<file path="config.mk">
export PLATFORM = asap7
export DESIGN_NAME = pc_sequencer
export DESIGN_NICKNAME = d
export VERILOG_FILES = /design/src/rtl/pc_sequencer.sv
export SDC_FILE = /design/constraint.sdc
export NUM_CORES = 1
export LEC_CHECK = 0
export ABC_CLOCK_PERIOD_IN_PS = 180
export BUFFER_PORTS_ARGS = -buffer_cell BUFx2_ASAP7_75t_R
export CAP_MARGIN = 20
export CORE_AREA = 3 3 7.1 7.3
export CORNER = BC
export CTS_CLUSTER_DIAMETER = 50
export CTS_CLUSTER_SIZE = 10
export DETAILED_ROUTE_END_ITERATION = 10
export DIE_AREA = 0 0 10.1 10.3
export GPL_TIMING_DRIVEN = 0
export PLACE_DENSITY_LB_ADDON = 0.3
export SYNTH_ARGS = -nofsm -noshare
export SYNTH_HDL_FRONTEND = slang
export SYNTH_SLANG_ARGS = --single-unit
</file>
<file path="constraint.sdc">
# times in ps, capacitances in fF
create_clock -name clk -period 180 [get_ports clk]
set_input_delay 18 -clock clk [delete_from_list [all_inputs] [get_ports clk]]
set_output_delay 18 -clock clk [all_outputs]
set_load 1 [all_outputs]
</file>
<file path="src/rtl/pc_sequencer.sv">
// pc_sequencer: instruction-cycle controller for the PIC16F program counter.
// Decodes the executing instruction and drives the PC increment/jump/push/pop/ISR strobes,
// inserting a flush cycle after every redirect and sequencing interrupt entry.
// Optional feature macro: PC_SEQ_SLEEP_EN (SLEEP instruction parks the core until an irq).
module pc_sequencer #(
  // The PC hard-codes the ISR vector; this value is documentation only.
  parameter logic [12:0] ISR_VECTOR = 13'h0004
) (
  input  logic        clk,
  input  logic        rst,
  input  logic [13:0] i_instr,
  input  logic        i_skip_cond,
  input  logic        i_pcl_write,
  input  logic        i_irq_pending,
  input  logic        i_gie,
  output logic        o_pc_incr_en,
  output logic        o_pc_j_en,
  output logic        o_pc_j_and_push_en,
  output logic        o_pc_j_by_pop_en,
  output logic        o_pc_j_to_isr,
  output logic [10:0] o_pc_j_addr,
  output logic        o_exec_en,
  output logic        o_gie_clr,
  output logic        o_gie_set,
  output logic [1:0]  o_state
);

  typedef enum logic [1:0] {
    StFetch0 = 2'd0,
    StExec   = 2'd1,
    StFlush  = 2'd2,
    StSleep  = 2'd3
  } state_e;

  state_e r_state;
  state_e w_state_next;

  // Only the default vector is wired into the PC; other values have no effect.
  if (ISR_VECTOR != 13'h0004) begin : g_nonstd_isr_vector
  end

  // Instruction class decode.
  logic w_is_goto;
  logic w_is_call;
  logic w_is_return;
  logic w_is_retfie;
  logic w_is_skip_class;
  logic w_skip_taken;

  assign w_is_goto       = (i_instr[13:11] == 3'b101);
  assign w_is_call       = (i_instr[13:11] == 3'b100);
  assign w_is_return     = (i_instr == 14'h0008) || (i_instr[13:10] == 4'b1101);
  assign w_is_retfie     = (i_instr == 14'h0009);
  assign w_is_skip_class = (i_instr[13:10] == 4'b0110) || (i_instr[13:10] == 4'b0111) ||
                           (i_instr[13:8] == 6'b001011) || (i_instr[13:8] == 6'b001111);
  assign w_skip_taken    = w_is_skip_class && i_skip_cond;

`ifdef PC_SEQ_SLEEP_EN
  logic w_is_sleep;
  assign w_is_sleep = (i_instr == 14'h0063);
`endif

  assign o_pc_j_addr = i_instr[10:0];
  assign o_state     = r_state;

  // State register; synchronous reset returns to the first fetch.
  always_ff @(posedge clk) begin
    if (rst) begin
      r_state <= StFetch0;
    end else begin
      r_state <= w_state_next;
    end
  end

  // Next-state and strobe decode; everything held low while rst is asserted.
  always_comb begin
    w_state_next       = r_state;
    o_pc_incr_en       = 1'b0;
    o_pc_j_en          = 1'b0;
    o_pc_j_and_push_en = 1'b0;
    o_pc_j_by_pop_en   = 1'b0;
    o_pc_j_to_isr      = 1'b0;
    o_exec_en          = 1'b0;
    o_gie_clr          = 1'b0;
    o_gie_set          = 1'b0;
    if (!rst) begin
      case (r_state)
        StFetch0: begin
          o_pc_incr_en = 1'b1;
          w_state_next = StExec;
        end
        StExec: begin
          o_exec_en = 1'b1;
          if (w_is_goto) begin
            o_pc_j_en    = 1'b1;
            w_state_next = StFlush;
          end else if (w_is_call) begin
            o_pc_j_and_push_en = 1'b1;
            w_state_next       = StFlush;
          end else if (w_is_return) begin
            o_pc_j_by_pop_en = 1'b1;
            w_state_next     = StFlush;
          end else if (w_is_retfie) begin
            o_pc_j_by_pop_en = 1'b1;
            o_gie_set        = 1'b1;
            w_state_next     = StFlush;
          end else if (w_skip_taken) begin
            // Increment past the prefetched word, which the flush then discards.
            o_pc_incr_en = 1'b1;
            w_state_next = StFlush;
          end else if (i_pcl_write) begin
            // PC loads pclath:pcl itself; only the flush is needed here.
            w_state_next = StFlush;
`ifdef PC_SEQ_SLEEP_EN
          end else if (w_is_sleep) begin
            w_state_next = StSleep;
`endif
          end else if (i_irq_pending && i_gie) begin
            // The current instruction still executes; the pushed PC is the next address.
            o_pc_j_to_isr = 1'b1;
            o_gie_clr     = 1'b1;
            w_state_next  = StFlush;
          end else begin
            o_pc_incr_en = 1'b1;
            w_state_next = StExec;
          end
        end
        StFlush: begin
          o_pc_incr_en = 1'b1;
          w_state_next = StExec;
        end
        StSleep: begin
`ifdef PC_SEQ_SLEEP_EN
          if (i_irq_pending) begin
            w_state_next = StExec;
          end
`else
          w_state_next = StFetch0;
`endif
        end
        default: w_state_next = StFetch0;
      endcase
    end
  end

endmodule

</file>
==> results by group, run 1 <==
Status
  • Outcome: finished clean

Route
  • WL M4: 68 um
  • Starting DRT DRC Count: 5
  • Remaining DRCs: 0
  • Final WL: 219 um
  • Antenna Nets Post-Route: 0
  • DR vias: 584
  • Vias/cell: 4.67
  • 1st-pass router iterations: 4
  • WL M3: 63 um
  • WL per Instance: 1.75 um
  • M2 WL: 48 um

Logic synthesis
  • Sequential element share of the synthesized area: 0.124
  • Mapped Area: 4.70 um2
  • Simple-gate area share of the yosys netlist: 0.373
  • Post-synthesis register bit count: 2
  • Number of synthesis warnings: 1
  • Post-synth top cells: BUFx2, INVx1, AND3x1
  • Post-synth top area share: 0.186
  • Syn Area/Cell: 0.0903 um2
  • Largest cells by area after synthesis: BUFx2, DFFHQNx1, INVx1
  • Main synth FF type: DFFHQNx1
  • Leading area contributor after synthesis: BUFx2
  • Post-Synthesis Cells: 52
  • Synth unique cells: 17
  • Adder-cell share of the synthesized area: 0
  • Mapped Nets: 72
  • Complex-gate fraction of the synthesized area: 0.214
  • Async set or reset register ratio after synthesis: 0
  • Largest family of logic cells by synthesized area: simple AND/OR/NAND/NOR gates
  • Top-count cell post-synth: BUFx2
  • Xor and xnor fraction of the mapped netlist area: 0

Power
  • Worst vdd ir: 2.04 mV
  • Leakage: 4.74 nW
  • P per Cell Area: 11,300 nW/um2

Floorplanning
  • Ports: 41
  • Chip width: 10.1 um
  • Die footprint: 104 um2
  • Core area: 16.4 um2
  • Starting Density: 0.286
  • Die H: 10.3 um
  • Rows: 15

Clock tree
  • CTS Sinks: 2
  • Worst-Skew Late Latency: 24 ps
  • Clock root cell: BUFx2
  • Htree depth: 1
  • Reg clk slew, reported paths: 5 ps
  • TritonCTS clock tree: built
  • Num CTS Buffers: 3
  • CTS Buffer Depth: 2

Finish
  • Register area: 0.583 um2
  • Share of cells above drive strength 1: 0.653
  • ANT cells: 0
  • Layout Nets: 117
  • Max reg flops: 2
  • Fill count: 115
  • Area growth from synthesis to layout: 86.0%
  • Area occupied by multi-input gates: 2.77 um2

Placement
  • Port Buffers: 40
  • Routability cong.: 0.453
  • HPWL after DPL: 210 um

Critical path
  • Launching point of the worst reg2reg path: o_state[1]
  • Crit path from: o_state[1]
  • Reg2Reg Setup Slack: 72 ps
  • Slowest stage delay, CP: 37 ps
  • Critical Path Source Type: register
  • Slowest-stage cell, CP: DFFHQNx1
  • CP Buf/Inv Count: 4
  • Crit-path most repeated cell: INVx1
  • CP required: 162 ps
  • R2r endpoint: o_state[1]
  • Critical Path AT: 154 ps
  • R2R depth: 4
  • Crit path cell chain: INVx1, OR3x2, BUFx3, INVx1, AND3x1, BUFx2
  • Crit path kind: reg2out
  • Top delay family on crit path: buffers and inverters
  • Worst Setup End Kind: output port
  • Crit-path max FO: 3

Min path
  • Hold crit path type: in2reg
  • Hold path start: rst
  • Hold path endpoint: o_state[0]
  • WHS Path Cells: 3

Timing
  • Final Max Slew Viols: 0
  • Rel. slew slack: 0.926
  • Final hold slack: 15.4 ps
  • Setup TNS: 0 ps
  • Setup Skew: 0.563 ps
  • Final setup vio count: 0
  • Fin crit share: 0.955
  • RSZ-0062 raised after global routing: no
  • Worst slew pin tran: 23.7 ps
  • Minimum clock period after layout: 172 ps
  • Fmax: 5820 MHz
  • Final hold vios: 0

GRT
  • Vias in the first global route: 628
  • Largest net degree at the start of global routing: 6
  • Overflow after GRT: 0
  • GRT Util Overall: 0.0259
  • First-pass GRT wire length: 320 um

Run
  • Max cap viols: 0
-- per-stage QoR --
step                 util  std cells  power (mW)  worst slack, ps  area, um2
floorplan               -         52      0.0426             34.6       4.69
global placement    0.517        122      0.0678             3.57       8.49
detailed placement  0.517        122      0.0681             2.94       8.49
CTS                 0.537        126       0.100            0.462       8.81
global route        0.532        125       0.104             1.09       8.73
finish              0.532        125      0.0985             8.12       8.73
-- layout by cell type, fill, tap and decap left out --
master     n
AND4x2     1
OA211x2    2
BUFx2     54
DFFHQNx1   2
OA21x2     1
NAND2x1    1
OR3x2      1
AND3x1     4
BUFx3      1
NOR2x1     2
OR3x1      2
AO32x1     2
AND2x2     2
OR4x1      3
AO21x1     1
NOR3x1     1
OR5x1      1
AOI21x1    3
INVx1     11
-- routing by layer --
layer  global-route usage  part of all wire
M2                 0.0298              0.22
M3                 0.0298              0.29
M4                 0.0475              0.31
M5                 0.0300              0.18
M6                      0                 0
M7                      0                 0
-- worst max-delay path by stage --
| stage | to | slack [ps] | cells after the start |
|---|---|---|---|
| global placement | o_pc_j_to_isr | 4 | 7 |
| floorplan | o_pc_j_to_isr | 35 | 5 |
| finish | o_pc_j_and_push_en | 8 | 6 |
| detailed placement | o_pc_j_to_isr | 3 | 7 |
| CTS | o_pc_j_to_isr | 0.5 | 6 |
| global route | o_pc_j_and_push_en | 1 | 6 |
-- power by group --
part | total, mW | switching (mW) | internal [mW]
clock network | 0.0305 | 0.00877 | 0.0217
logic | 0.0476 | 0.0203 | 0.0273
registers | 0.0204 | 0.00121 | 0.0192
-- tightest hold or removal path, cell delays in order --
cell	delay [ps]
BUFx2	11
INVx1	6
AO32x1	14
-- cells by family (layout without fill, tap and decap cells) --
logic type	Yosys count	in the layout
buffers and inverters	23	66
flip-flops	2	2
AND/OR/NAND/NOR	18	18
AO/OA/AOI/OAI	9	9
-- final cells by class --
| type | instances | share of cell area |
|---|---|---|
| Buffer | 11 | 0.0918 |
| Clock buffer | 3 | 0.0250 |
| Inverter | 11 | 0.0551 |
| Multi-Input combinational cell | 27 | 0.317 |
| Sequential cell | 2 | 0.0668 |
| Tap cell | 30 | 0.100 |
| Timing Repair Buffer | 41 | 0.344 |
-- what timing repair did --
item | 4_1_cts | 5_1_grt
cloned | 0 | 0
endpoints found under the setup margin | 1 | 1
hold endpoints to repair | 0 | 0
pin swaps | 1 | 1
setup buffers | 1 | 0
gates resized for setup | 1 | 0
hold buffers | 0 | 0
No activity file was read; power rests on OpenSTA's default activity.
==> run 2, diff against run 1 <==
--- a/config.mk
+++ b/config.mk
@@ -5,15 +5,18 @@
 export SDC_FILE = /design/constraint.sdc
 export NUM_CORES = 1
 export LEC_CHECK = 0
+export ABC_AREA = 1
 export ABC_CLOCK_PERIOD_IN_PS = 180
 export BUFFER_PORTS_ARGS = -buffer_cell BUFx2_ASAP7_75t_R
 export CAP_MARGIN = 20
-export CORE_AREA = 3 3 7.1 7.3
+export CELL_PAD_IN_SITES_DETAIL_PLACEMENT = 1
+export CELL_PAD_IN_SITES_GLOBAL_PLACEMENT = 1
+export CORE_MARGIN = 3
+export CORE_UTILIZATION = 28
 export CORNER = BC
 export CTS_CLUSTER_DIAMETER = 50
 export CTS_CLUSTER_SIZE = 10
 export DETAILED_ROUTE_END_ITERATION = 10
-export DIE_AREA = 0 0 10.1 10.3
 export GPL_TIMING_DRIVEN = 0
 export PLACE_DENSITY_LB_ADDON = 0.3
 export SYNTH_ARGS = -nofsm -noshare
==> results by group, run 2 <==
Status
  • Outcome: finished clean

Placement
  • DP Cell Count: 145
  • Port Buffers: 40
  • Routability cong.: 0.439
  • HPWL after DPL: 250 um

GRT
  • Overflow after GRT: 0
  • GRT Util Overall: 0.0266
  • First-pass GRT wire length: 391 um
  • M3 capacity usage during global routing: 0.0390
  • Top Usage Layer GRT: M3
  • Largest net degree at the start of global routing: 7
  • M4 Use GR: 0.0335
  • Vias in the first global route: 761
  • Grt M2 use: 0.0364

Timing
  • RSZ-0062 raised after global routing: no
  • Final Max Slew Viols: 0
  • Rel. slew slack: 0.916
  • Final hold slack: 2.89 ps
  • Setup Skew: 0.768 ps
  • Minimum clock period after layout: 169 ps
  • Fin crit share: 0.938
  • Final hold vios: 0
  • Fmax: 5920 MHz
  • Worst slew pin tran: 26.8 ps
  • Setup TNS: 0 ps
  • Final setup vio count: 0

Power
  • Seq pwr share: 0.172
  • Internal: 72.1 uW
  • Combinational cell fraction of total power: 0.551
  • Switch Pwr: 40.5 uW
  • P per Cell Area: 9770 nW/um2
  • Leakage: 6.92 nW
  • Clock group share of total power: 0.278
  • Switching Share: 0.359
  • Worst vdd ir: 2.23 mV

Route
  • Final WL: 263 um
  • Starting DRT DRC Count: 1
  • DR vias: 665
  • Antenna Nets Post-Route: 0
  • 1st-pass router iterations: 2
  • Vias/cell: 4.43
  • WL per Instance: 1.75 um
  • Remaining DRCs: 0

Critical path
  • Crit path from: o_state[0]
  • R2r endpoint: o_state[1]
  • Crit path cell chain: INVx3, BUFx3, BUFx3, AND3x1, NAND3x1, AOI21x1, BUFx2
  • R2R depth: 4
  • Slowest stage delay, CP: 38 ps
  • Slowest-stage cell, CP: DFFHQNx1
  • Crit-path most repeated cell: BUFx3
  • Critical Path AT: 151 ps
  • Crit-path max FO: 4
  • Critical Path Source Type: register
  • Reg2Reg Setup Slack: 84 ps
  • CP required: 162 ps
  • Crit path kind: reg2out
  • Worst Setup End Kind: output port
  • Launching point of the worst reg2reg path: o_state[0]

Clock tree
  • Worst-Skew Late Latency: 24 ps
  • CTS Buffer Depth: 2
  • Reg clk slew, reported paths: 5 ps
  • Clock root cell: BUFx2
  • TritonCTS clock tree: built
  • Hold_buf cts: 0
  • Num CTS Buffers: 3
  • CTS Sinks: 2
  • Htree depth: 1

Finish
  • Layout Nets: 138
  • Area growth from synthesis to layout: 62.5%
  • ANT cells: 0
  • Fill count: 207
  • Most frequent cells in the layout: BUFx2, INVx1, NAND2x1, NOR2x1, NOR2x2
  • Share of cells above drive strength 1: 0.681
  • Count of non-filler cells in the finished layout: 150
  • Max reg flops: 2
  • Commonest non-fill, non-tap cell in the layout: BUFx2

Logic synthesis
  • Main synth FF type: DFFHQNx1
  • Post-synth top area share: 0.123
  • Syn Area/Cell: 0.0998 um2
  • Async set or reset register ratio after synthesis: 0
  • Leading area contributor after synthesis: BUFx2
  • Post-synthesis register bit count: 2
  • Mapped Area: 7.09 um2
  • Top-count cell post-synth: BUFx2
  • Post-Synthesis Cells: 71
  • Post-synth top cells: BUFx2, INVx1
  • Largest cells by area after synthesis: BUFx2, NOR2x2, DFFHQNx1
  • Mapped Nets: 91
  • Sequential element share of the synthesized area: 0.0823
  • Number of synthesis warnings: 1
  • Synth unique cells: 22

Min path
  • WHS Path Cells: 2
  • Hold path start: rst
  • Hold path endpoint: o_state[0]
  • Hold crit path type: in2reg

Floorplanning
  • Core area: 22.8 um2
  • Die H: 11.0 um
  • Rows: 17
  • Die footprint: 122 um2
  • Starting Density: 0.311
  • Chip width: 11.0 um
  • Ports: 41

Run
  • Max cap viols: 0
[run 2: changes by cell type after synthesis, sizes merged, moves of 2 or more]
cell	previous run	this run
NOR2	2	10
NAND2	1	8
INV	11	15
NAND3	0	3
OR3	3	0
OR4	3	0
AND2	2	4
AND4	1	3
AO32	2	0
OA211	2	0
OAI21	0	2
[run 2: per-layer routing]
metal / part of all wire / routed length [um]
M5: 0.14 / 36
M6: 0 / 0
M2: 0.29 / 75
M7: 0 / 0
M3: 0.33 / 88
M4: 0.24 / 62
[run 2: cell families (layout without fill, tap and decap cells)]
logic type             count (synthesis)  count (layout)  synth area share
flip-flops                             2               2            0.0823
AND/OR/NAND/NOR                       35              35             0.574
AO/OA/AOI/OAI                          6               6            0.0967
buffers and inverters                 28              73             0.247
[run 2: what timing repair did]
item                       in CTS  in global routing
gates resized for setup         2                  1
setup buffers                   2                  2
setup endpoints to repair       2                  1
pin swaps                       0                  0
[run 2: final cells by class]
type / instances / area (um2) / share of cell area
plain buffers: 11 / 0.802 / 0.0696
repair buffers: 44 / 3.27 / 0.284
well taps: 34 / 0.991 / 0.0861
multi-input cells: 41 / 4.93 / 0.428
inverters: 15 / 0.729 / 0.0633
clock buffers: 3 / 0.219 / 0.0190
flip-flops and latches: 2 / 0.583 / 0.0506
[run 2: per-stage QoR]
stage / total power, mW / util / area, um2 / worst slack, ps
after floorplan: 0.0521 / - / 7.09 / 24.2
after global placement: 0.0783 / 0.482 / 11.0 / 9.95
after detailed placement: 0.0790 / 0.482 / 11.0 / 8.04
after CTS: 0.112 / 0.498 / 11.4 / 0.806
after global routing: 0.118 / 0.505 / 11.5 / 5.80
final: 0.113 / 0.505 / 11.5 / 11.1
[run 2: worst max path at each step]
stage                               end  slack [ps]  cells after the start
after CTS                 o_pc_j_to_isr         0.8                      6
after global routing       o_pc_incr_en           6                      7
after detailed placement  o_pc_j_to_isr           8                     10
final                      o_pc_incr_en          11                      7
after floorplan           o_pc_j_to_isr          24                      6
after global placement    o_pc_j_to_isr          10                     10
[run 2: critical path: cells and delay by family (launching register included)]
| family | cells | cell delay (ps) |
|---|---|---|
| buffers and inverters | 4 | 49 |
| and+or+nand+nor | 2 | 29 |
| DFF | 1 | 38 |
| AOI/OAI and AO/OA | 1 | 9 |
[run 2: power by group through the flow]
stage	combinational [mW]	clock, mW	sequential [mW]
2_1_floorplan	0.0323	0	0.0198
3_3_place_gp	0.0584	0	0.0199
3_5_place_dp	0.0591	0	0.0199
4_1_cts	0.0609	0.0314	0.0194
5_1_grt	0.0656	0.0332	0.0194
6_report	0.0620	0.0312	0.0193
